<file path="src/rtl/transform_line_receiver.sv">
// Receives paired {lhs,rhs} ASCII characters one pair per handshake, stores one
// terminated line in a word buffer and reports length, per-lane XOR and errors.
module transform_line_receiver #(
   parameter int         DEPTH   = 64,
   parameter int         AW      = 6,
   parameter logic [7:0] TERM    = 8'h00,
   parameter int         TIMEOUT = 1023
) (
   input  logic          clk,
   input  logic          rst,
   input  logic          arm,
   input  logic          in_valid,
   output logic          in_ready,
   input  logic [7:0]    lhs_in,
   input  logic [7:0]    rhs_in,
   input  logic [AW-1:0] rd_addr,
   output logic [15:0]   rd_data,
   output logic          busy,
   output logic          line_done,
   output logic [AW:0]   line_len,
   output logic [7:0]    lhs_xor,
   output logic [7:0]    rhs_xor,
   output logic          err_overflow,
   output logic          err_timeout,
   output logic [1:0]    state
);

   localparam int CW = $clog2(TIMEOUT + 1);

   typedef enum logic [1:0] {
      IDLE = 2'd0,
      RECV = 2'd1,
      DONE = 2'd2,
      ERR  = 2'd3
   } state_t;

   state_t        r_state;
   state_t        w_nextState;

   logic [15:0]   r_mem [DEPTH];
   logic [AW:0]   r_lineLen;
   logic [7:0]    r_lhsXor;
   logic [7:0]    r_rhsXor;
   logic          r_errOverflow;
   logic          r_errTimeout;
   logic          r_lineDone;
   logic [CW-1:0] r_idleCnt;
   logic [15:0]   r_rdData;

   logic          w_recv;
   logic          w_xfer;
   logic          w_isTerm;
   logic          w_full;
   logic          w_idleLimit;
   logic          w_clear;
   logic          w_store;
   logic          w_setDone;
   logic          w_setOverflow;
   logic          w_setTimeout;

   assign w_recv      = (r_state == RECV);
   assign w_xfer      = in_valid & w_recv;
   assign w_isTerm    = (lhs_in == TERM) && (rhs_in == TERM);
   assign w_full      = (r_lineLen == (AW + 1)'(DEPTH));
   assign w_idleLimit = (r_idleCnt == CW'(TIMEOUT - 1));

   always_ff @(posedge clk) begin
      if (rst) begin
         r_state <= IDLE;
      end else begin
         r_state <= w_nextState;
      end
   end

   // A terminator beat outranks the full check, so a line of exactly DEPTH
   // pairs still completes normally.
   always_comb begin
      w_nextState   = r_state;
      w_clear       = 1'b0;
      w_store       = 1'b0;
      w_setDone     = 1'b0;
      w_setOverflow = 1'b0;
      w_setTimeout  = 1'b0;
      case (r_state)
         IDLE, DONE, ERR: begin
            if (arm) begin
               w_nextState = RECV;
               w_clear     = 1'b1;
            end
         end
         RECV: begin
            if (w_xfer) begin
               if (w_isTerm) begin
                  w_nextState = DONE;
                  w_setDone   = 1'b1;
               end else if (w_full) begin
                  w_nextState   = ERR;
                  w_setOverflow = 1'b1;
               end else begin
                  w_store = 1'b1;
               end
            end else if (w_idleLimit) begin
               w_nextState  = ERR;
               w_setTimeout = 1'b1;
            end
         end
         default: begin
            w_nextState = IDLE;
         end
      endcase
   end

   always_ff @(posedge clk) begin
      if (rst) begin
         r_lineLen     <= '0;
         r_lhsXor      <= '0;
         r_rhsXor      <= '0;
         r_errOverflow <= 1'b0;
         r_errTimeout  <= 1'b0;
         r_lineDone    <= 1'b0;
         r_idleCnt     <= '0;
      end else begin
         r_lineDone <= w_setDone;
         if (w_clear) begin
            r_lineLen     <= '0;
            r_lhsXor      <= '0;
            r_rhsXor      <= '0;
            r_errOverflow <= 1'b0;
            r_errTimeout  <= 1'b0;
            r_idleCnt     <= '0;
         end else begin
            if (w_store) begin
               r_lineLen <= r_lineLen + 1'b1;
               r_lhsXor  <= r_lhsXor ^ lhs_in;
               r_rhsXor  <= r_rhsXor ^ rhs_in;
            end
            if (w_setOverflow) begin
               r_errOverflow <= 1'b1;
            end
            if (w_setTimeout) begin
               r_errTimeout <= 1'b1;
            end
            if (w_recv) begin
               r_idleCnt <= w_xfer ? '0 : r_idleCnt + 1'b1;
            end
         end
      end
   end

   // Buffer contents are deliberately left unreset; line_len gates visibility.
   always_ff @(posedge clk) begin
      if (w_store && !rst) begin
         r_mem[r_lineLen[AW-1:0]] <= {lhs_in, rhs_in};
      end
   end

   always_ff @(posedge clk) begin
      if (rst) begin
         r_rdData <= '0;
      end else if ({1'b0, rd_addr} < r_lineLen) begin
         r_rdData <= r_mem[rd_addr];
      end else begin
         r_rdData <= '0;
      end
   end

   assign in_ready     = w_recv;
   assign busy         = w_recv;
   assign line_done    = r_lineDone;
   assign line_len     = r_lineLen;
   assign lhs_xor      = r_lhsXor;
   assign rhs_xor      = r_rhsXor;
   assign err_overflow = r_errOverflow;
   assign err_timeout  = r_errTimeout;
   assign rd_data      = r_rdData;
   assign state        = r_state;

endmodule
</file>
<file path="config.mk">
export PLATFORM = asap7
export DESIGN_NAME = transform_line_receiver
export DESIGN_NICKNAME = d
export VERILOG_FILES = /design/src/rtl/transform_line_receiver.sv
export SDC_FILE = /design/constraint.sdc
export NUM_CORES = 1
export LEC_CHECK = 0
export ABC_CLOCK_PERIOD_IN_PS = 380
export BUFFER_PORTS_ARGS = -buffer_cell BUFx2_ASAP7_75t_R
export CAP_MARGIN = 20
export CORE_MARGIN = 1
export CORE_UTILIZATION = 25
export CORNER = TC
export DETAILED_ROUTE_END_ITERATION = 7
export RECOVER_POWER = 100
export SLEW_MARGIN = 20
export SYNTH_ARGS = -nofsm -noshare
export SYNTH_HDL_FRONTEND = slang
export SYNTH_SLANG_ARGS = --single-unit
</file>
<file path="constraint.sdc">
# times in ps, capacitances in fF
create_clock -name clk -period 380 [get_ports clk]
set_input_delay 95 -clock clk [delete_from_list [all_inputs] [get_ports clk]]
set_output_delay 95 -clock clk [all_outputs]
set_load 0.5 [all_outputs]
</file>
<file path="asap7_excerpts/config.mk">
# From asap7/config.mk (excerpt)
# The design's config.mk overrides what is set with ?=.
export DONT_USE_CELLS          = *x1p*_ASAP7* *xp*_ASAP7*
export DONT_USE_CELLS          += SDF* ICG*
export MIN_ROUTING_LAYER       ?= M2
export MIN_CLK_ROUTING_LAYER   ?= M4
export MAX_ROUTING_LAYER       ?= M7
</file>
<file path="asap7_excerpts/tech.lef">
# From asap7/lef/asap7_tech_1x_201209.lef (excerpt)
LAYER M2
  TYPE ROUTING ;
  DIRECTION HORIZONTAL ;
  WIDTH 0.018 ;
  PITCH 0.045 0.036 ;
END M2
LAYER M3
  TYPE ROUTING ;
  DIRECTION VERTICAL ;
  PITCH 0.036 ;
  WIDTH 0.018 ;
END M3
LAYER M4
  TYPE ROUTING ;
  DIRECTION HORIZONTAL ;
  PITCH 0.048 ;
  WIDTH 0.024 ;
END M4
LAYER M5
  TYPE ROUTING ;
  DIRECTION VERTICAL ;
  PITCH 0.048 ;
  WIDTH 0.024 ;
END M5
LAYER M6
  TYPE ROUTING ;
  DIRECTION HORIZONTAL ;
  PITCH 0.064 ;
  WIDTH 0.032 ;
END M6
LAYER M7
  TYPE ROUTING ;
  DIRECTION VERTICAL ;
  PITCH 0.064 ;
  WIDTH 0.032 ;
  TYPE ROUTING ;
  DIRECTION VERTICAL ;
END M7
# From asap7/lef/asap7sc7p5t_28_R_1x_220121a.lef (excerpt)
SITE asap7sc7p5t
  CLASS CORE ;
  SIZE 0.054 BY 0.270 ;
END asap7sc7p5t
</file>
<file path="asap7_excerpts/setRC.tcl">
# From asap7/setRC.tcl (excerpt)
# kohm/um and fF/um, for estimates until the routed wires are extracted.
set_layer_rc -layer M2 -resistance 4.62311E-02 -capacitance 1.84542E-01
set_layer_rc -layer M3 -resistance 3.63251E-02 -capacitance 1.53955E-01
set_layer_rc -layer M4 -resistance 2.03083E-02 -capacitance 1.89434E-01
set_layer_rc -layer M5 -resistance 1.93005E-02 -capacitance 1.71593E-01
set_layer_rc -layer M6 -resistance 1.18619E-02 -capacitance 1.76146E-01
set_layer_rc -layer M7 -resistance 1.25311E-02 -capacitance 1.47030E-01
set_wire_rc -signal -resistance 3.23151E-02 -capacitance 1.73323E-01
set_wire_rc -clock -resistance 5.13971E-02 -capacitance 1.44549E-01
</file>
<file path="asap7_excerpts/cells.lib">
/* Excerpt of the cell library that the flow read, with its values unchanged. It holds, for a
   selection of cell families, the type with the most instances after synthesis (run 1). It also
   covers part of the worst setup path after layout (run 1). Some of that path's arcs have their
   delay table, with only the index points near the path's slews and loads. All files have the units
   and conditions of the first. Everything else is left out. */
/* asap7/lib/NLDM/asap7sc7p5t_AO_RVT_TT_nldm_211120.lib.gz */
library (asap7sc7p5t_AO_RVT_TT_nldm_211120) {
  delay_model : table_lookup;
  capacitive_load_unit (1,ff);
  leakage_power_unit : "1pW";
  time_unit : "1ps";
  voltage_unit : "1V";
  input_threshold_pct_fall : 50;
  input_threshold_pct_rise : 50;
  nom_temperature : 25;
  nom_voltage : 0.7;
  output_threshold_pct_fall : 50;
  output_threshold_pct_rise : 50;
  slew_lower_threshold_pct_fall : 10;
  slew_lower_threshold_pct_rise : 10;
  slew_upper_threshold_pct_fall : 90;
  slew_upper_threshold_pct_rise : 90;
  operating_conditions (PVT_0P7V_25C) {
    process : 1;
    temperature : 25;
    voltage : 0.7;
  }
  cell (AO21x1_ASAP7_75t_R) {
    area : 0.08748;
    leakage_power () {
      value : 121.333;
    }
    pin (Y) {
      direction : output;
      function : "(A1 * A2) + (B)";
    }
    pin (A1) {
      direction : input;
      capacitance : 0.556025;
    }
    pin (A2) {
      direction : input;
      capacitance : 0.57002;
    }
    pin (B) {
      direction : input;
      capacitance : 0.570737;
    }
  }
}
/* asap7/lib/NLDM/asap7sc7p5t_INVBUF_RVT_TT_nldm_220122.lib.gz */
library (asap7sc7p5t_INVBUF_RVT_TT_nldm_211120) {
  lu_table_template (delay_template_7x7_x1) {
    variable_1 : input_net_transition;
    variable_2 : total_output_net_capacitance;
  }
  cell (BUFx6f_ASAP7_75t_R) {
    area : 0.1458;
    pin (Y) {
      direction : output;
      function : "A";
      timing () {
        related_pin : "A";
        timing_sense : positive_unate;
        timing_type : combinational;
        cell_rise (delay_template_7x7_x1) {
          index_1 ("10, 20, 40, 80");
          index_2 ("11.52, 23.04, 46.08");
          values ( \
            "23.095, 31.0416, 46.5694", \
            "26.3731, 34.3126, 49.7557", \
            "31.4782, 39.4574, 54.9336", \
            "38.4662, 46.4557, 61.9693" \
          );
        }
      }
    }
    pin (A) {
      direction : input;
      capacitance : 1.20287;
    }
  }
}
/* asap7/lib/NLDM/asap7sc7p5t_SEQ_RVT_TT_nldm_220123.lib */
library (asap7sc7p5t_SEQ_RVT_TT_nldm_220123) {
  lu_table_template (delay_template_7x7) {
    variable_1 : input_net_transition;
    variable_2 : total_output_net_capacitance;
  }
  cell (DFFHQNx1_ASAP7_75t_R) {
    area : 0.2916;
    leakage_power () {
      value : 229.737;
    }
    pin (QN) {
      direction : output;
      function : "IQN";
      timing () {
        related_pin : "CLK";
        timing_sense : non_unate;
        timing_type : rising_edge;
        cell_rise (delay_template_7x7) {
          index_1 ("10, 20");
          index_2 ("1.44, 2.88");
          values ( \
            "53.4897, 61.4278", \
            "56.7494, 64.6866" \
          );
        }
      }
    }
    pin (CLK) {
      direction : input;
      capacitance : 0.474736;
    }
    pin (D) {
      direction : input;
      capacitance : 0.558822;
    }
    ff (IQN,IQNN) {
      clocked_on : "CLK";
      next_state : "!D";
    }
  }
}
/* asap7/lib/NLDM/asap7sc7p5t_SIMPLE_RVT_TT_nldm_211120.lib.gz */
library (asap7sc7p5t_SIMPLE_RVT_TT_nldm_211120) {
  lu_table_template (delay_template_7x7_x1) {
    variable_1 : input_net_transition;
    variable_2 : total_output_net_capacitance;
  }
  cell (AND4x2_ASAP7_75t_R) {
    area : 0.11664;
    pin (Y) {
      direction : output;
      function : "(A * B * C * D)";
      timing () {
        related_pin : "B";
        timing_sense : positive_unate;
        timing_type : combinational;
        cell_rise (delay_template_7x7_x1) {
          index_1 ("20, 40, 80");
          index_2 ("1.44, 2.88");
          values ( \
            "37.5603, 42.3004", \
            "42.3381, 47.066", \
            "49.8737, 54.7035" \
          );
        }
      }
    }
    pin (A) {
      direction : input;
      capacitance : 0.594102;
    }
    pin (B) {
      direction : input;
      capacitance : 0.551155;
    }
    pin (C) {
      direction : input;
      capacitance : 0.548683;
    }
    pin (D) {
      direction : input;
      capacitance : 0.565816;
    }
  }
  cell (NAND2x1_ASAP7_75t_R) {
    area : 0.08748;
    leakage_power () {
      value : 91.2355;
    }
    pin (Y) {
      direction : output;
      function : "(!A) + (!B)";
    }
    pin (A) {
      direction : input;
      capacitance : 0.990183;
    }
    pin (B) {
      direction : input;
      capacitance : 0.990331;
    }
  }
  cell (NOR2x1_ASAP7_75t_R) {
    area : 0.08748;
    leakage_power () {
      value : 82.0628;
    }
    pin (Y) {
      direction : output;
      function : "(!A * !B)";
      timing () {
        related_pin : "B";
        timing_sense : negative_unate;
        timing_type : combinational;
        cell_fall (delay_template_7x7_x1) {
          index_1 ("20, 40, 80");
          index_2 ("0.72, 1.44");
          values ( \
            "11.6821, 14.8341", \
            "15.2783, 19.5744", \
            "20.1884, 25.9605" \
          );
        }
      }
    }
    pin (A) {
      direction : input;
      capacitance : 1.00136;
    }
    pin (B) {
      direction : input;
      capacitance : 1.01718;
    }
  }
}
</file>
After elaboration in Yosys (flattened, before gate mapping):

Memory sizes are Yosys's and may differ from the RTL's. A register that Yosys moved wholly into a read port is not among the register bits.
Cells that the tools add are included.

* bits in registers: 38
* memory bits (writable): 1024
* input port bits: 26
* output and inout port bits: 46
* word-level logic and storage cells: 60
* memories kept: 1

Memories
* r_mem: words 64, bits a word 16, rd ports 1, clocked after memory_dff 1, wr ports 1, RTL line 40 `logic [15:0] r_mem [DEPTH];`

* $add $sub $neg: 2
* order comparisons: 1
* eq/ne operators: 8
* multiplexer cells: 23
* bitwise operators: 6
* reductions and logical operators: 11

Operators with widths (number)
* $logic_not 8->1: 2
* $mux 1: 16
* $xor 8x8->8: 2
* $add 10x1->10 const B: 1
* $eq 10x10->1 const B: 1
* $mux 10: 1
* $mux 2: 5
* $add 7x1->7 const B: 1
* $eq 7x7->1 const B: 1
* $lt 6x7->1: 1
* $reduce_or 3->1: 2
* $eq 2x2->1 const B: 2
* $ne 4x2->1 const B: 1
* $pmux 2 s2: 1
* $reduce_or 2->1: 2
* $ne 3x1->1 const B: 1
* $not 1->1: 3
* $reduce_and 3->1: 1
* $eq 2x1->1 const B: 1
* $logic_and 1x1->1: 2
* $logic_not 2->1: 1
* $ne 2x2->1 const B: 1
* $and 1x1->1: 1
* $logic_not 1->1: 1

Logic depth before layout (Yosys ltp):

Gate-level depths: netlist (run 1).

* word-level depth: 8
* depth in mapped cells: 12
* gate-level depth less buffers: 6

Least setup slack after synthesis (run 1):

Ideal clock, no wire load.

* kind: input to register
* from: input port rhs_in[4]
* to: memory r_mem[6][15]
* data arrival time: 360.9 ps
* data required time: 362.3 ps
* slack: 1.5 ps
* stages on the path: 11
* buffers on the path: 5
* cell sequence: BUFx2 -> OR4x1 -> NOR2x1 -> AOI211x1 -> BUFx6f -> BUFx12f -> AND3x1 -> BUFx4f -> BUFx6f -> NAND2x1 -> OA21x2

* word-level cells in the longest chain between the ends: 8

RTL lines
* start: declaration: RTL line 15 `input logic [7:0] rhs_in,`
* $logic_not 8->1: RTL line 63 `assign w_isTerm = (lhs_in == TERM) && (rhs_in == TERM);`
* $logic_and 1x1->1: RTL line 63
* $mux 1: RTL line 93 `if (w_isTerm) begin`
* $mux 1: RTL line 92 `if (w_xfer) begin`
* $mux 1: RTL line 84 `case (r_state)`
* $logic_and 1x1->1: RTL line 152 `if (w_store && !rst) begin`
* $mux 1: RTL line 152
* $mux 1 (not written as such): RTL line 153 `r_mem[r_lineLen[AW-1:0]] <= {lhs_in, rhs_in};`
* end: declaration: RTL line 40

No other way between the ends.

Final worst setup path (run 1):

* from: register r_state[1] (netlist: state[1])
* to: memory r_mem[29][4]

* word-level cells in the longest chain between the ends: 7

RTL lines
* start: declaration: RTL line 37 `state_t r_state;`
* start signal: assignment: RTL line 71 `r_state <= w_nextState;`
* $eq 2x1->1 (*): RTL line 61, 84
* $and 1x1->1: RTL line 62 `assign w_xfer = in_valid & w_recv;`
* $mux 1: RTL line 92
* $mux 1 (*): RTL line 84
* $logic_and 1x1->1 (*): RTL line 152
* $mux 1 (*): RTL line 152
* $mux 1 (not written as such) (*): RTL line 153

Mark *: on every way between the ends. The rest lies on a longest branch, timed or not.

Use of the excerpt's cells after synthesis (run 1):

Cells by type
* DFFHQNx1: number 1078, total area 314.345 µm²
* AO21x1: number 913, total area 79.869 µm²
* NOR2x1: number 807, total area 70.596 µm²
* NAND2x1: number 794, total area 69.459 µm²
* BUFx6f: number 25, total area 3.645 µm²
* AND4x2: number 7, total area 0.816 µm²
* other types (36): number 2025, total area 181.098 µm²
* all cells: number 5649, total area 719.829 µm²

Slew, load and delay along the final worst setup path (run 1):

With extracted wires. A load is pins plus wire; the timer also models wire resistance, so a delay can differ from the table's value at that load.

* kind: register to register
* clock arrival at the launching flip-flop: 99.8 ps

Arcs
* DFFHQNx1: pins CLK to QN, edge in and out rise to rise, wire delay to the input 0.0 ps, input transition 16.3 ps, fanout 3, load capacitance 2.35 fF, cell delay 60.4 ps, arrival at the output 160.2 ps
* INVx1: pins A to Y, edge in and out rise to fall, wire delay to the input 0.3 ps, input transition 33.2 ps, fanout 3, load capacitance 2.25 fF, cell delay 19.7 ps, arrival at the output 180.2 ps
* OR3x2: pins A to Y, edge in and out fall to fall, wire delay to the input 0.2 ps, input transition 23.1 ps, fanout 2, load capacitance 7.06 fF, cell delay 49.3 ps, arrival at the output 229.7 ps
* AOI211x1: pins C to Y, edge in and out fall to rise, wire delay to the input 3.1 ps, input transition 37.4 ps, fanout 1, load capacitance 1.26 fF, cell delay 24.1 ps, arrival at the output 256.9 ps
* BUFx6f: pins A to Y, edge in and out rise to rise, wire delay to the input 0.1 ps, input transition 30.7 ps, fanout 12, load capacitance 18.94 fF, cell delay 30.7 ps, arrival at the output 287.7 ps
* BUFx2: pins A to Y, edge in and out rise to rise, wire delay to the input 9.5 ps, input transition 45.4 ps, fanout 7, load capacitance 4.62 fF, cell delay 35.6 ps, arrival at the output 332.8 ps
* AND4x2: pins B to Y, edge in and out rise to rise, wire delay to the input 0.1 ps, input transition 25.6 ps, fanout 2, load capacitance 1.98 fF, cell delay 40.6 ps, arrival at the output 373.6 ps
* BUFx3: pins A to Y, edge in and out rise to rise, wire delay to the input 0.1 ps, input transition 20.0 ps, fanout 14, load capacitance 15.58 fF, cell delay 35.6 ps, arrival at the output 409.3 ps
* NOR2x1: pins B to Y, edge in and out rise to fall, wire delay to the input 8.7 ps, input transition 60.3 ps, fanout 1, load capacitance 0.68 fF, cell delay 17.5 ps, arrival at the output 435.5 ps
* AO21x1: pins B to Y, edge in and out fall to fall, wire delay to the input 0.1 ps, input transition 17.8 ps, fanout 1, load capacitance 0.66 fF, cell delay 23.8 ps, arrival at the output 459.3 ps

* data arrival time: 459.4 ps
* data required time: 467.7 ps
* slack: 8.4 ps

==> flow_summary.html, run 1 <==
<table>
<tr><th>Metric</th><th>Value</th></tr>
<tr><th colspan="2">Global routing</th></tr>
<tr><td>First-pass GRT wire length</td><td>27400 um</td></tr>
<tr><td>Maximum number of pins on one net before global-route repair</td><td>60</td></tr>
<tr><td>GRT Residual Overflow</td><td>0</td></tr>
<tr><td>All-Layer GR Usage</td><td>0.0721</td></tr>
<tr><td>Vias in the first global route</td><td>43071</td></tr>
<tr><th colspan="2">Drt</th></tr>
<tr><td>First drt pass iteration count</td><td>4</td></tr>
<tr><td>Total via count after detailed routing</td><td>50126</td></tr>
<tr><td>Routed wire length per instance</td><td>3.06 um</td></tr>
<tr><td>Post-detailed-route DRC marker count</td><td>0</td></tr>
<tr><td>Post-detailed-routing wire length</td><td>19400 um</td></tr>
<tr><td>Post-route antenna net violation count</td><td>0</td></tr>
<tr><td>Mean number of vias per cell</td><td>7.92</td></tr>
<tr><td>First DRT Iteration DRCs</td><td>1349</td></tr>
<tr><th colspan="2">Timing</th></tr>
<tr><td>Fin Clk Skew</td><td>13.6 ps</td></tr>
<tr><td>RSZ-0062 raised after global routing</td><td>false</td></tr>
<tr><td>Min cycle time layout</td><td>372 ps</td></tr>
<tr><td># setup viols final</td><td>0</td></tr>
<tr><td>Final count of pins violating max slew</td><td>0</td></tr>
<tr><td>Count of final hold-check violations</td><td>0</td></tr>
<tr><td>Crit share post-route</td><td>0.978</td></tr>
<tr><td>Worst Max-Slew Pin Slew</td><td>248 ps</td></tr>
<tr><td>Smallest hold slack</td><td>25.5 ps</td></tr>
<tr><td>Fmax</td><td>2.69 GHz</td></tr>
<tr><td>Remaining max-slew budget at the tightest pin</td><td>0.225</td></tr>
<tr><td>Setup slack after layout</td><td>8.36 ps</td></tr>
<tr><th colspan="2">Power and ir drop</th></tr>
<tr><td>Reported leakage power</td><td>758 nW</td></tr>
<tr><td>Maximum resistive drop on vdd</td><td>4.95 mV</td></tr>
<tr><td>PD cells</td><td>9020 nW/um^2</td></tr>
<tr><td>Post-route total power</td><td>7.00 mW</td></tr>
<tr><th colspan="2">Layout</th></tr>
<tr><td>Number of nets in the layout</td><td>5720</td></tr>
<tr><td>Utilization of the core after routing</td><td>0.271</td></tr>
<tr><td>Number of diodes added for antenna fixing</td><td>0</td></tr>
<tr><td>Top library cells by usage in the layout, fill and taps aside</td><td>1078 x DFFHQNx1_ASAP7_75t_R, 913 x AO21x1_ASAP7_75t_R, 807 x NOR2x1_ASAP7_75t_R, 793 x NAND2x1_ASAP7_75t_R, 443 x INVx1_ASAP7_75t_R</td></tr>
<tr><td>Area Overhead vs Synth</td><td>7.91%</td></tr>
<tr><td>Ratio of cells with drive above 1 in the final layout</td><td>0.221</td></tr>
<tr><td>Most common cell after layout, fill and taps aside</td><td>DFFHQNx1_ASAP7_75t_R</td></tr>
<tr><th colspan="2">Synthesis</th></tr>
<tr><td>Number of register bits inferred by synthesis</td><td>1078</td></tr>
<tr><td>Async SR Flop Fraction</td><td>0</td></tr>
<tr><td>Number of nets produced by synthesis</td><td>5675</td></tr>
<tr><td>Number of standard cells after synthesis</td><td>5649</td></tr>
<tr><td>Synthesis Warnings</td><td>1</td></tr>
<tr><td>Unique cell type count in the Yosys netlist</td><td>42</td></tr>
<tr><td>Main flop type after synthesis</td><td>DFFHQNx1_ASAP7_75t_R</td></tr>
<tr><td>Sequential cell area fraction in the yosys report</td><td>0.437</td></tr>
<tr><td>Area of the mapped netlist</td><td>720 um^2</td></tr>
<tr><td>Avg Synthesized Cell Area</td><td>0.127 um^2</td></tr>
<tr><th colspan="2">Clock tree</th></tr>
<tr><td>Maximum clock insertion buffer count</td><td>3</td></tr>
<tr><td>Buffer cell driving the clock tree root</td><td>BUFx16f_ASAP7_75t_R</td></tr>
<tr><td># hold bufs at CTS</td><td>0</td></tr>
<tr><td>H-tree levels</td><td>2</td></tr>
<tr><td>Clock slew at the register clock pins of the worst setup and hold paths</td><td>17 ps</td></tr>
<tr><td>CTS tree</td><td>built</td></tr>
<tr><td>Number of clock buffers inserted by TritonCTS</td><td>58</td></tr>
<tr><td>Number of clock sinks seen by CTS</td><td>1078</td></tr>
<tr><td>Clk Latency, worst-skew pair</td><td>100 ps</td></tr>
<tr><th colspan="2">Flow run</th></tr>
<tr><td>Max-cap violation count</td><td>0</td></tr>
<tr><th colspan="2">Floorplan</th></tr>
<tr><td>Die extent in y</td><td>55.7 um</td></tr>
<tr><td>Placeable core region</td><td>2870 um^2</td></tr>
<tr><td>Initial core utilization</td><td>0.251</td></tr>
<tr><td>Die area</td><td>3100 um^2</td></tr>
<tr><td>Number of placement rows</td><td>198</td></tr>
<tr><td>Number of primary I/O pins</td><td>72</td></tr>
<tr><td>Die X-Extent</td><td>55.7 um</td></tr>
<tr><th colspan="2">Worst setup path</th></tr>
<tr><td>Max Fanout on Critical Path</td><td>14</td></tr>
<tr><td>Kind of critical path</td><td>flip-flop to flip-flop</td></tr>
<tr><td>Worst r2r src</td><td>state[1]</td></tr>
<tr><td>CP Launch Type</td><td>flip-flop</td></tr>
<tr><td>Critical path required time</td><td>468 ps</td></tr>
<tr><td>Register-to-register setup slack</td><td>8 ps</td></tr>
<tr><td>Critical Path Sink Type</td><td>flip-flop</td></tr>
<tr><td>Crit path from</td><td>state[1]</td></tr>
<tr><td>Critical Path AT</td><td>459 ps</td></tr>
<tr><th colspan="2">Place</th></tr>
<tr><td>Number of buffers added on ports</td><td>71</td></tr>
<tr><td>Final HPWL from detailed placement</td><td>13500 um</td></tr>
<tr><td>Final weighted congestion in routability-driven placement</td><td>0.579</td></tr>
<tr><td>Setup slack at placement</td><td>-60.8 ps</td></tr>
<tr><th colspan="2">Run status</th></tr>
<tr><td>Outcome</td><td>finished, final reports clean</td></tr>
<tr><th colspan="2">Hold path</th></tr>
<tr><td>Worst hold path class</td><td>input pin to flip-flop</td></tr>
<tr><td>Worst Min Path Start</td><td>in_valid</td></tr>
</table>
[logic make-up after synthesis]
| kind of cell | share of synthesized area |
|---|---|
| xor gates and xnor gates | 0.00178 |
| AOI/OAI and AO/OA | 0.219 |
| adders and majority gates | 0.000182 |
| DFF | 0.437 |
| buffers and inverters | 0.0864 |
| and+or+nand+nor | 0.256 |
[critical path, stage by stage (launching register included)]
cell	delay (ps)
DFFHQNx1_ASAP7_75t_R	60
INVx1_ASAP7_75t_R	20
OR3x2_ASAP7_75t_R	49
AOI211x1_ASAP7_75t_R	24
BUFx6f_ASAP7_75t_R	31
BUFx2_ASAP7_75t_R	36
AND4x2_ASAP7_75t_R	41
BUFx3_ASAP7_75t_R	36
NOR2x1_ASAP7_75t_R	17
AO21x1_ASAP7_75t_R	24
[where the power goes]
part | total (mW) | switching, mW | internal, mW | leakage [nW]
Clock | 3.02 | 1.22 | 1.80 | 50.3
Sequential | 3.45 | 0.0301 | 3.42 | 230
Combinational | 0.539 | 0.321 | 0.218 | 478
[final timing paths]
check	to	depth (start not counted)
max	r_mem[29][4]	9
min	err_timeout	3
max reg2reg	r_mem[29][4]	9
min reg2reg	r_mem[0][10]	1
[metrics by stage]
step	area, um^2	cells	setup TNS (ps)
2_1_floorplan	720	5649	0
3_3_place_gp	751	6227	-52498
3_5_place_dp	751	6227	-48781
4_1_cts	783	6329	0
5_1_grt	777	6332	0
6_report	777	6332	0
[cells in the mapped netlist, types with 8 or more instances]
cell / count / area share
NOR2x1_ASAP7_75t_R: 807 / 0.098
AO21x1_ASAP7_75t_R: 913 / 0.11
OR2x2_ASAP7_75t_R: 14 / 0.0017
BUFx6f_ASAP7_75t_R: 25 / 0.0051
AND3x2_ASAP7_75t_R: 19 / 0.0027
OA211x2_ASAP7_75t_R: 366 / 0.059
DFFHQNx1_ASAP7_75t_R: 1078 / 0.44
OR3x1_ASAP7_75t_R: 34 / 0.0041
BUFx3_ASAP7_75t_R: 95 / 0.012
AND2x2_ASAP7_75t_R: 73 / 0.0089
AND5x1_ASAP7_75t_R: 12 / 0.0019
NAND3x2_ASAP7_75t_R: 9 / 0.0036
OAI21x1_ASAP7_75t_R: 101 / 0.016
OR5x1_ASAP7_75t_R: 45 / 0.0073
AND3x4_ASAP7_75t_R: 9 / 0.0026
BUFx4f_ASAP7_75t_R: 8 / 0.0013
AND4x1_ASAP7_75t_R: 48 / 0.0068
OA21x2_ASAP7_75t_R: 96 / 0.014
AO33x2_ASAP7_75t_R: 65 / 0.013
BUFx2_ASAP7_75t_R: 398 / 0.040
AND3x1_ASAP7_75t_R: 54 / 0.0066
OR4x1_ASAP7_75t_R: 87 / 0.012
INVx1_ASAP7_75t_R: 444 / 0.027
NAND2x1_ASAP7_75t_R: 794 / 0.096
[final cells by class]
type | instances | area, um^2
Clock inverter | 13 | 1.49
Clock buffer | 89 | 30.5
Timing Repair Buffer | 514 | 51.4
Inverter | 445 | 19.5
Tap cell | 596 | 17.4
Fill cell | 12352 | 2090
Multi-Input combinational cell | 3597 | 342
Sequential cell | 1078 | 314
[metal layers]
layer,vias up,track usage,wire length (um)
M1,18869,-,-
M7,-,0,0
M5,8,0.0103,366
M6,0,0.00187,54
M2,28354,0.174,7640
M4,188,0.0163,1940
M3,2707,0.148,9360
[state kept, by name, indices dropped and copies added, names as in the netlist, 2 cells and up]
register   cells
lhs_xor        8
line_len       7
r_idleCnt     10
r_mem       1024
rd_data       16
rhs_xor        8
state          2
[what timing repair did]
action,in CTS,in global routing
endpoints found under the setup margin,6,116
setup buffers,0,2
resized for setup,2,0
endpoints found under the hold margin,0,0
Note: power is estimated with default switching activity, not from simulation.
==> inputs of run 2 (changes only) <==
- ABC_AREA: not set -> 1
- CORE_MARGIN: 1 -> 1.5
==> flow_summary.html, run 2 <==
<table>
<tr><th>Metric</th><th>Value</th></tr>
<tr><th colspan="2">Timing</th></tr>
<tr><td>Fmax</td><td>2.64 GHz (was 2.69 GHz)</td></tr>
<tr><td>Count of final hold-check violations</td><td>0 (unchanged)</td></tr>
<tr><td>Fin Clk Skew</td><td>16.4 ps (was 13.6 ps)</td></tr>
<tr><td>Remaining max-slew budget at the tightest pin</td><td>0.337 (was 0.225)</td></tr>
<tr><td>Worst Max-Slew Pin Slew</td><td>212 ps (was 248 ps)</td></tr>
<tr><td>Final count of pins violating max slew</td><td>0 (unchanged)</td></tr>
<tr><td>RSZ-0062 raised after global routing</td><td>true (was false)</td></tr>
<tr><td>Sum Neg Setup Slack</td><td>0 ps (unchanged)</td></tr>
<tr><td>Crit share post-route</td><td>0.996 (was 0.978)</td></tr>
<tr><td># setup viols final</td><td>0 (unchanged)</td></tr>
<tr><td>Setup slack after layout</td><td>1.58 ps (was 8.36 ps)</td></tr>
<tr><td>Min cycle time layout</td><td>378 ps (was 372 ps)</td></tr>
<tr><th colspan="2">Clock tree</th></tr>
<tr><td>Number of clock buffers inserted by TritonCTS</td><td>56 (was 58)</td></tr>
<tr><td>Clk Latency, worst-skew pair</td><td>101 ps (was 100 ps)</td></tr>
<tr><td>CTS tree</td><td>built (unchanged)</td></tr>
<tr><td>Clock slew at the register clock pins of the worst setup and hold paths</td><td>19 ps (was 17 ps)</td></tr>
<tr><td>Number of clock sinks seen by CTS</td><td>1078 (unchanged)</td></tr>
<tr><td>Buffer cell driving the clock tree root</td><td>BUFx16f_ASAP7_75t_R (unchanged)</td></tr>
<tr><td>Maximum clock insertion buffer count</td><td>3 (unchanged)</td></tr>
<tr><td># hold bufs at CTS</td><td>0 (unchanged)</td></tr>
<tr><td>H-tree levels</td><td>2 (unchanged)</td></tr>
<tr><th colspan="2">Worst setup path</th></tr>
<tr><td>Worst r2r src</td><td>state[1] (unchanged)</td></tr>
<tr><td>Crit path from</td><td>state[1] (unchanged)</td></tr>
<tr><td>Kind of critical path</td><td>flip-flop to flip-flop (unchanged)</td></tr>
<tr><td>Critical Path Sink Type</td><td>flip-flop (unchanged)</td></tr>
<tr><td>CP Launch Type</td><td>flip-flop (unchanged)</td></tr>
<tr><td>Critical Path AT</td><td>451 ps (was 459 ps)</td></tr>
<tr><td>Max Fanout on Critical Path</td><td>23 (was 14)</td></tr>
<tr><td>Critical path required time</td><td>452 ps (was 468 ps)</td></tr>
<tr><th colspan="2">Hold path</th></tr>
<tr><td>Worst Min Path Start</td><td>arm (was in_valid)</td></tr>
<tr><td>Worst hold path class</td><td>input pin to flip-flop (unchanged)</td></tr>
<tr><th colspan="2">Layout</th></tr>
<tr><td>Ratio of cells with drive above 1 in the final layout</td><td>0.141 (was 0.221)</td></tr>
<tr><td>Most common cell after layout, fill and taps aside</td><td>OAI21x1_ASAP7_75t_R (was DFFHQNx1_ASAP7_75t_R)</td></tr>
<tr><td>Area Overhead vs Synth</td><td>10.1% (was 7.91%)</td></tr>
<tr><td>Top library cells by usage in the layout, fill and taps aside</td><td>1513 x OAI21x1_ASAP7_75t_R, 1078 x DFFHQNx1_ASAP7_75t_R, 742 x INVx1_ASAP7_75t_R, 697 x NOR2x1_ASAP7_75t_R, 687 x AO21x1_ASAP7_75t_R (was 1078 x DFFHQNx1_ASAP7_75t_R, 913 x AO21x1_ASAP7_75t_R, 807 x NOR2x1_ASAP7_75t_R, 793 x NAND2x1_ASAP7_75t_R, 443 x INVx1_ASAP7_75t_R)</td></tr>
<tr><td>Multi-input gate area</td><td>486 um^2 (was 342 um^2)</td></tr>
<tr><td>Number of diodes added for antenna fixing</td><td>0 (unchanged)</td></tr>
<tr><td>Utilization of the core after routing</td><td>0.276 (was 0.271)</td></tr>
<tr><td>Max reg flops</td><td>1024 (unchanged)</td></tr>
<tr><td>Layout filler cell count</td><td>14906 (was 12352)</td></tr>
<tr><td>Area taken by flip-flops and latches</td><td>314 um^2 (unchanged)</td></tr>
<tr><td>Post-route non-filler standard cell count</td><td>7806 (was 6332)</td></tr>
<tr><td>Number of nets in the layout</td><td>7125 (was 5720)</td></tr>
<tr><th colspan="2">Floorplan</th></tr>
<tr><td>Initial core utilization</td><td>0.251 (about the same)</td></tr>
<tr><td>Number of primary I/O pins</td><td>72 (unchanged)</td></tr>
<tr><td>Die extent in y</td><td>62.6 um (was 55.7 um)</td></tr>
<tr><td>Placeable core region</td><td>3530 um^2 (was 2870 um^2)</td></tr>
<tr><td>Die X-Extent</td><td>62.6 um (was 55.7 um)</td></tr>
<tr><td>Number of placement rows</td><td>220 (was 198)</td></tr>
<tr><td>Die area</td><td>3920 um^2 (was 3100 um^2)</td></tr>
<tr><th colspan="2">Global routing</th></tr>
<tr><td>First-pass GRT wire length</td><td>34900 um (was 27400 um)</td></tr>
<tr><td>GRT Residual Overflow</td><td>0 (unchanged)</td></tr>
<tr><td>Maximum number of pins on one net before global-route repair</td><td>66 (was 60)</td></tr>
<tr><td>Vias in the first global route</td><td>54470 (was 43071)</td></tr>
<tr><td>All-Layer GR Usage</td><td>0.0725 (was 0.0721)</td></tr>
<tr><th colspan="2">Synthesis</th></tr>
<tr><td>Synthesis Warnings</td><td>1 (unchanged)</td></tr>
<tr><td>Synth area leader</td><td>DFFHQNx1_ASAP7_75t_R (unchanged)</td></tr>
<tr><td>Avg Synthesized Cell Area</td><td>0.128 um^2 (was 0.127 um^2)</td></tr>
<tr><td>Number of nets produced by synthesis</td><td>6981 (was 5675)</td></tr>
<tr><td>Area of the mapped netlist</td><td>887 um^2 (was 720 um^2)</td></tr>
<tr><td>Area share of the largest cell type after synthesis</td><td>0.354 (was 0.437)</td></tr>
<tr><td>Leading post-synthesis cells by instance count</td><td>1513 x OAI21x1_ASAP7_75t_R, 1078 x DFFHQNx1_ASAP7_75t_R, 771 x INVx1_ASAP7_75t_R (was 1078 x DFFHQNx1_ASAP7_75t_R, 913 x AO21x1_ASAP7_75t_R, 807 x NOR2x1_ASAP7_75t_R)</td></tr>
<tr><td>Sequential cell area fraction in the yosys report</td><td>0.354 (was 0.437)</td></tr>
<tr><td>Number of register bits inferred by synthesis</td><td>1078 (unchanged)</td></tr>
<tr><td>Unique cell type count in the Yosys netlist</td><td>30 (was 42)</td></tr>
<tr><td>Number of standard cells after synthesis</td><td>6955 (was 5649)</td></tr>
<tr><td>Biggest area contributors in the synthesized netlist</td><td>DFFHQNx1_ASAP7_75t_R 35%, OAI21x1_ASAP7_75t_R 20%, NOR2x1_ASAP7_75t_R 7.0% (was DFFHQNx1_ASAP7_75t_R 44%, AO21x1_ASAP7_75t_R 11%, NOR2x1_ASAP7_75t_R 9.8%)</td></tr>
<tr><td>Most frequently used cell type in the post-synthesis netlist</td><td>OAI21x1_ASAP7_75t_R (was DFFHQNx1_ASAP7_75t_R)</td></tr>
<tr><td>Main flop type after synthesis</td><td>DFFHQNx1_ASAP7_75t_R (unchanged)</td></tr>
<tr><td>Async SR Flop Fraction</td><td>0 (unchanged)</td></tr>
<tr><th colspan="2">Power and ir drop</th></tr>
<tr><td>PD cells</td><td>7360 nW/um^2 (was 9020 nW/um^2)</td></tr>
<tr><td>Reported leakage power</td><td>926 nW (was 758 nW)</td></tr>
<tr><td>Maximum resistive drop on vdd</td><td>4.26 mV (was 4.95 mV)</td></tr>
<tr><td>Post-route total power</td><td>7.19 mW (was 7.00 mW)</td></tr>
<tr><th colspan="2">Drt</th></tr>
<tr><td>Mean number of vias per cell</td><td>8.04 (was 7.92)</td></tr>
<tr><td>First DRT Iteration DRCs</td><td>1116 (was 1349)</td></tr>
<tr><td>Post-detailed-routing wire length</td><td>24400 um (was 19400 um)</td></tr>
<tr><td>Post-detailed-route DRC marker count</td><td>0 (unchanged)</td></tr>
<tr><td>First drt pass iteration count</td><td>4 (unchanged)</td></tr>
<tr><td>Total via count after detailed routing</td><td>62748 (was 50126)</td></tr>
<tr><td>Post-route antenna net violation count</td><td>0 (unchanged)</td></tr>
<tr><td>Routed wire length per instance</td><td>3.13 um (was 3.06 um)</td></tr>
<tr><th colspan="2">Run status</th></tr>
<tr><td>Outcome</td><td>finished, final reports clean (unchanged)</td></tr>
<tr><th colspan="2">Place</th></tr>
<tr><td>Final weighted congestion in routability-driven placement</td><td>0.584 (was 0.579)</td></tr>
<tr><td>Setup slack at placement</td><td>-43.2 ps (was -60.8 ps)</td></tr>
<tr><td>Cells after DPL</td><td>7674 (was 6227)</td></tr>
<tr><td>Final HPWL from detailed placement</td><td>17400 um (was 13500 um)</td></tr>
<tr><td>Number of buffers added on ports</td><td>71 (unchanged)</td></tr>
<tr><th colspan="2">Flow run</th></tr>
<tr><td>Max-cap violation count</td><td>0 (unchanged)</td></tr>
</table>
==> run 2: cell count changes after synthesis, moves of 90 or more <==
cell / delta
INVx1_ASAP7_75t_R: +327
NAND3x1_ASAP7_75t_R: +380
AO21x1_ASAP7_75t_R: -226
OAI21x1_ASAP7_75t_R: +1412
AOI211x1_ASAP7_75t_R: +150
BUFx2_ASAP7_75t_R: +94
OA21x2_ASAP7_75t_R: -90
NOR2x1_ASAP7_75t_R: -100
NAND2x1_ASAP7_75t_R: -166
OA211x2_ASAP7_75t_R: -365
AOI21x1_ASAP7_75t_R: +233
==> run 2: area by class of cell <==
class | count | share of cell area
flip-flops and latches | 1078 | 0.322
repair buffers | 764 | 0.0944
inverters | 772 | 0.0352
multi-input cells | 4427 | 0.498
well taps | 662 | 0.0198
clock buffers | 84 | 0.0294
clock inverters | 19 | 0.00185
==> run 2: cells by family after synthesis <==
group                  count (synthesis)  share of synthesized area
AND/OR/NAND/NOR                     1824                      0.214
buffers and inverters               1450                      0.102
flip-flops                          1078                      0.354
AO/OA/AOI/OAI                       2602                      0.330
XOR/XNOR                               1                   0.000181
==> run 2: metrics by stage <==
step	area, um^2	hold slack [ps]
after floorplan	894	51.5
after global placement	942	52.7
after detailed placement	942	53.2
after CTS	973	15.2
after global routing	977	20.8
final	977	24.8
==> run 2: final timing paths <==
path | to | slack (ps) | depth (start not counted)
setup / recovery | r_mem[12][6] | 2 | 12
hold / removal | state[1] | 25 | 3
setup reg to reg | r_mem[12][6] | 2 | 12
hold reg to reg | r_mem[0][11] | 53 | 1
==> run 2: worst max-delay path: stages (launching register included) <==
cell                  delay [ps]
DFFHQNx1_ASAP7_75t_R          61
INVx4_ASAP7_75t_R             14
NOR2x2_ASAP7_75t_R            13
NAND2x2_ASAP7_75t_R           28
AOI21x1_ASAP7_75t_R           25
NAND3x2_ASAP7_75t_R           30
BUFx6f_ASAP7_75t_R            25
BUFx6f_ASAP7_75t_R            19
NOR2x2_ASAP7_75t_R            16
BUFx3_ASAP7_75t_R             29
BUFx6f_ASAP7_75t_R            24
AO21x1_ASAP7_75t_R            33
OAI21x1_ASAP7_75t_R            9
==> run 2: routing by layer <==
metal	up-vias	global-route usage	routed length, um
M1	22956	-	-
M2	36190	0.185	10200
M3	3405	0.146	11700
M4	191	0.0135	2270
M5	4	0.00721	303
M6	2	0	2
M7	-	0.000295	11
==> run 2: where the power goes <==
| part | internal [mW] | leakage [nW] | total (mW) | switching [mW] |
|---|---|---|---|---|
| registers | 3.41 | 233 | 3.43 | 0.0218 |
| clock network | 1.70 | 47.7 | 2.95 | 1.25 |
| logic | 0.258 | 645 | 0.811 | 0.553 |
| total | 5.37 | 926 | 7.19 | 1.82 |
==> run 2: timing repair <==
item | 4_1_cts | 5_1_grt
endpoints found under the setup margin | 103 | 524
pin swaps | 3 | 9
gates resized for setup | 0 | 27
setup buffers | 3 | 24
cloned | 0 | 1
==> inputs of run 3 (changes only) <==
- PLACE_DENSITY: not set -> 0.44
==> flow_summary.html, run 3 (same netlist as run 2, synthesis figures left out) <==
<table>
<tr><th>Metric</th><th>Value</th></tr>
<tr><th colspan="2">Global routing</th></tr>
<tr><td>All-Layer GR Usage</td><td>0.0810 (was 0.0725)</td></tr>
<tr><td>Maximum number of pins on one net before global-route repair</td><td>49 (was 66)</td></tr>
<tr><td>Vias in the first global route</td><td>54358 (was 54470)</td></tr>
<tr><td>GRT Residual Overflow</td><td>0 (unchanged)</td></tr>
<tr><td>First-pass GRT wire length</td><td>37900 um (was 34900 um)</td></tr>
<tr><th colspan="2">Clock tree</th></tr>
<tr><td>CTS tree</td><td>built (unchanged)</td></tr>
<tr><td>Clock slew at the register clock pins of the worst setup and hold paths</td><td>19 ps (about the same)</td></tr>
<tr><td>Number of clock sinks seen by CTS</td><td>1078 (unchanged)</td></tr>
<tr><td>Buffer cell driving the clock tree root</td><td>BUFx16f_ASAP7_75t_R (unchanged)</td></tr>
<tr><td>H-tree levels</td><td>3 (was 2)</td></tr>
<tr><td>Maximum clock insertion buffer count</td><td>4 (was 3)</td></tr>
<tr><td>Clk Latency, worst-skew pair</td><td>120 ps (was 101 ps)</td></tr>
<tr><td>Number of clock buffers inserted by TritonCTS</td><td>76 (was 56)</td></tr>
<tr><th colspan="2">Timing</th></tr>
<tr><td>Fmax</td><td>2.69 GHz (was 2.64 GHz)</td></tr>
<tr><td>Fin Clk Skew</td><td>15.2 ps (was 16.4 ps)</td></tr>
<tr><td>Final count of pins violating max slew</td><td>0 (unchanged)</td></tr>
<tr><td>Remaining max-slew budget at the tightest pin</td><td>0.205 (was 0.337)</td></tr>
<tr><td>Sum Neg Setup Slack</td><td>0 ps (unchanged)</td></tr>
<tr><td>Count of final hold-check violations</td><td>0 (unchanged)</td></tr>
<tr><td>RSZ-0062 raised after global routing</td><td>true (unchanged)</td></tr>
<tr><td>Crit share post-route</td><td>0.978 (was 0.996)</td></tr>
<tr><td>Setup slack after layout</td><td>8.44 ps (was 1.58 ps)</td></tr>
<tr><td>Worst Max-Slew Pin Slew</td><td>254 ps (was 212 ps)</td></tr>
<tr><td>Min cycle time layout</td><td>372 ps (was 378 ps)</td></tr>
<tr><td># setup viols final</td><td>0 (unchanged)</td></tr>
<tr><th colspan="2">Drt</th></tr>
<tr><td>First DRT Iteration DRCs</td><td>800 (was 1116)</td></tr>
<tr><td>Routed wire length per instance</td><td>3.45 um (was 3.13 um)</td></tr>
<tr><td>WL M2</td><td>12300 um (was 10200 um)</td></tr>
<tr><td>First drt pass iteration count</td><td>4 (unchanged)</td></tr>
<tr><td>Total via count after detailed routing</td><td>62494 (was 62748)</td></tr>
<tr><td>Post-route antenna net violation count</td><td>0 (unchanged)</td></tr>
<tr><td>Mean number of vias per cell</td><td>7.95 (was 8.04)</td></tr>
<tr><td>Routed length on M3</td><td>12800 um (was 11700 um)</td></tr>
<tr><td>Amount of wire on M4 after detailed routing</td><td>1660 um (was 2270 um)</td></tr>
<tr><td>Post-detailed-routing wire length</td><td>27100 um (was 24400 um)</td></tr>
<tr><td>Post-detailed-route DRC marker count</td><td>0 (unchanged)</td></tr>
<tr><th colspan="2">Worst setup path</th></tr>
<tr><td>Family with the most delay on the worst path</td><td>buffers and inverters (unchanged)</td></tr>
<tr><td>Register-to-register setup slack</td><td>8 ps (was 2 ps)</td></tr>
<tr><td>CP Launch Type</td><td>flip-flop (unchanged)</td></tr>
<tr><td>Slowest CP cell</td><td>DFFHQNx1_ASAP7_75t_R (unchanged)</td></tr>
<tr><td>Critical path required time</td><td>486 ps (was 452 ps)</td></tr>
<tr><td>Crit path from</td><td>line_len[3] (was state[1])</td></tr>
<tr><td>Worst r2r src</td><td>line_len[3] (was state[1])</td></tr>
<tr><td>Cell chain of the critical path</td><td>AND3x1, BUFx3, BUFx6f, INVx2, BUFx10, OAI21x1, NAND2x1 (was INVx4, NOR2x2, NAND2x2, AOI21x1, NAND3x2, BUFx6f, BUFx6f, NOR2x2, BUFx3, BUFx6f, AO21x1, OAI21x1)</td></tr>
<tr><td>Max Fanout on Critical Path</td><td>48 (was 23)</td></tr>
<tr><td>Kind of critical path</td><td>flip-flop to flip-flop (unchanged)</td></tr>
<tr><td>Crit path buf inv count</td><td>4 (was 5)</td></tr>
<tr><td>Peak per-stage delay on the critical path</td><td>55 ps (was 61 ps)</td></tr>
<tr><td>Critical Path Sink Type</td><td>flip-flop (unchanged)</td></tr>
<tr><td>Critical Path AT</td><td>478 ps (was 451 ps)</td></tr>
<tr><th colspan="2">Floorplan</th></tr>
<tr><td>Initial core utilization</td><td>0.251 (unchanged)</td></tr>
<tr><td>Die X-Extent</td><td>62.6 um (unchanged)</td></tr>
<tr><td>Die extent in y</td><td>62.6 um (unchanged)</td></tr>
<tr><td>Number of placement rows</td><td>220 (unchanged)</td></tr>
<tr><td>Placeable core region</td><td>3530 um^2 (unchanged)</td></tr>
<tr><td>Number of primary I/O pins</td><td>72 (unchanged)</td></tr>
<tr><td>Die area</td><td>3920 um^2 (unchanged)</td></tr>
<tr><th colspan="2">Layout</th></tr>
<tr><td>Top library cells by usage in the layout, fill and taps aside</td><td>1513 x OAI21x1_ASAP7_75t_R, 1078 x DFFHQNx1_ASAP7_75t_R, 742 x INVx1_ASAP7_75t_R, 698 x NOR2x1_ASAP7_75t_R, 687 x AO21x1_ASAP7_75t_R (was 1513 x OAI21x1_ASAP7_75t_R, 1078 x DFFHQNx1_ASAP7_75t_R, 742 x INVx1_ASAP7_75t_R, 697 x NOR2x1_ASAP7_75t_R, 687 x AO21x1_ASAP7_75t_R)</td></tr>
<tr><td>Ratio of cells with drive above 1 in the final layout</td><td>0.147 (was 0.141)</td></tr>
<tr><td>Number of nets in the layout</td><td>7180 (was 7125)</td></tr>
<tr><td>Area Overhead vs Synth</td><td>11.4% (was 10.1%)</td></tr>
<tr><td>Layout filler cell count</td><td>15477 (was 14906)</td></tr>
<tr><td>Max reg flops</td><td>1024 (unchanged)</td></tr>
<tr><td>Number of diodes added for antenna fixing</td><td>0 (unchanged)</td></tr>
<tr><td>Most common cell after layout, fill and taps aside</td><td>OAI21x1_ASAP7_75t_R (unchanged)</td></tr>
<tr><th colspan="2">Power and ir drop</th></tr>
<tr><td>Internal portion of total power</td><td>5.93 mW (was 5.37 mW)</td></tr>
<tr><td>Sequential power share</td><td>0.437 (was 0.477)</td></tr>
<tr><td>Combinational power share</td><td>0.106 (was 0.113)</td></tr>
<tr><td>Maximum resistive drop on vdd</td><td>3.69 mV (was 4.26 mV)</td></tr>
<tr><td>Share of total power in the clock network</td><td>0.457 (was 0.410)</td></tr>
<tr><td>Switching power total</td><td>1.95 mW (was 1.82 mW)</td></tr>
<tr><td>Fraction of power spent switching nets</td><td>0.248 (was 0.253)</td></tr>
<tr><td>Reported leakage power</td><td>938 nW (was 926 nW)</td></tr>
<tr><td>PD cells</td><td>7970 nW/um^2 (was 7360 nW/um^2)</td></tr>
<tr><th colspan="2">Flow run</th></tr>
<tr><td>Max-cap violation count</td><td>0 (unchanged)</td></tr>
<tr><th colspan="2">Place</th></tr>
<tr><td>Final HPWL from detailed placement</td><td>19400 um (was 17400 um)</td></tr>
<tr><td>Final weighted congestion in routability-driven placement</td><td>0.579 (was 0.584)</td></tr>
<tr><td>Number of buffers added on ports</td><td>71 (unchanged)</td></tr>
<tr><td>Setup slack at placement</td><td>-52.0 ps (was -43.2 ps)</td></tr>
<tr><th colspan="2">Run status</th></tr>
<tr><td>Outcome</td><td>finished, final reports clean (unchanged)</td></tr>
<tr><th colspan="2">Hold path</th></tr>
<tr><td>Worst hold path class</td><td>input pin to flip-flop (unchanged)</td></tr>
<tr><td>Worst Min Path Start</td><td>arm (unchanged)</td></tr>
</table>
-- run 3: worst reg2reg max path: stages (launching register included) --
cell                  delay (ps)
DFFHQNx1_ASAP7_75t_R          55
AND3x1_ASAP7_75t_R            35
BUFx3_ASAP7_75t_R             43
BUFx6f_ASAP7_75t_R            50
INVx2_ASAP7_75t_R             57
BUFx10_ASAP7_75t_R            39
OAI21x1_ASAP7_75t_R           65
NAND2x1_ASAP7_75t_R           13
-- run 3: per-layer routing --
metal,global-route usage,vias to the layer above,share of wire
M3,0.160,2464,0.47
M4,0.0152,179,0.061
M6,0,0,0
M7,0,-,0
M2,0.210,36784,0.45
M5,0.00787,0,0.012
M1,-,23067,-
-- run 3: area by class of cell --
| cell class | count | area (um^2) | area share |
|---|---|---|---|
| Multi-Input combinational cell | 4428 | 486 | 0.492 |
| Sequential cell | 1078 | 314 | 0.318 |
| Timing Repair Buffer | 798 | 94.0 | 0.0951 |
| Clock buffer | 109 | 37.8 | 0.0383 |
| Inverter | 772 | 34.4 | 0.0349 |
| Tap cell | 662 | 19.3 | 0.0195 |
| Clock inverter | 14 | 2.20 | 0.00223 |
-- run 3: metrics by stage --
step / util / total power [mW] / std cells / hold WS [ps] / instance area [um^2]
3_3_place_gp: 0.268 / 4.39 / 7729 / 52.8 / 947
5_1_grt: 0.280 / 8.06 / 7861 / 15.5 / 988
6_report: 0.280 / 7.88 / 7861 / 26.0 / 988
3_5_place_dp: 0.268 / 4.39 / 7729 / 53.5 / 947
2_1_floorplan: - / 4.15 / 6955 / 51.5 / 894
4_1_cts: 0.279 / 7.93 / 7854 / 0.716 / 987
-- run 3: what timing repair did --
action                                  CTS  global route
hold buffers                              1             0
hold endpoints to repair                  1             0
cloned                                    0             1
pin swaps                                 0             2
gates resized for setup                   1             9
endpoints found under the setup margin    3           163
setup buffers                             1             6
-- run 3: final timing paths --
path | endpoint | cells past startpoint
setup / recovery | r_mem[3][0] | 7
hold / removal | state[1] | 4
setup reg to reg | r_mem[3][0] | 7
hold reg to reg | r_mem[0][7] | 1
-- run 3: power groups by stage --
stage,clock [mW],combinational (mW),sequential [mW]
floorplan,0,0.598,3.55
detailed placement,0,0.835,3.55
global route,3.75,0.871,3.44
global placement,0,0.835,3.55
CTS,3.64,0.837,3.45
finish,3.60,0.834,3.44
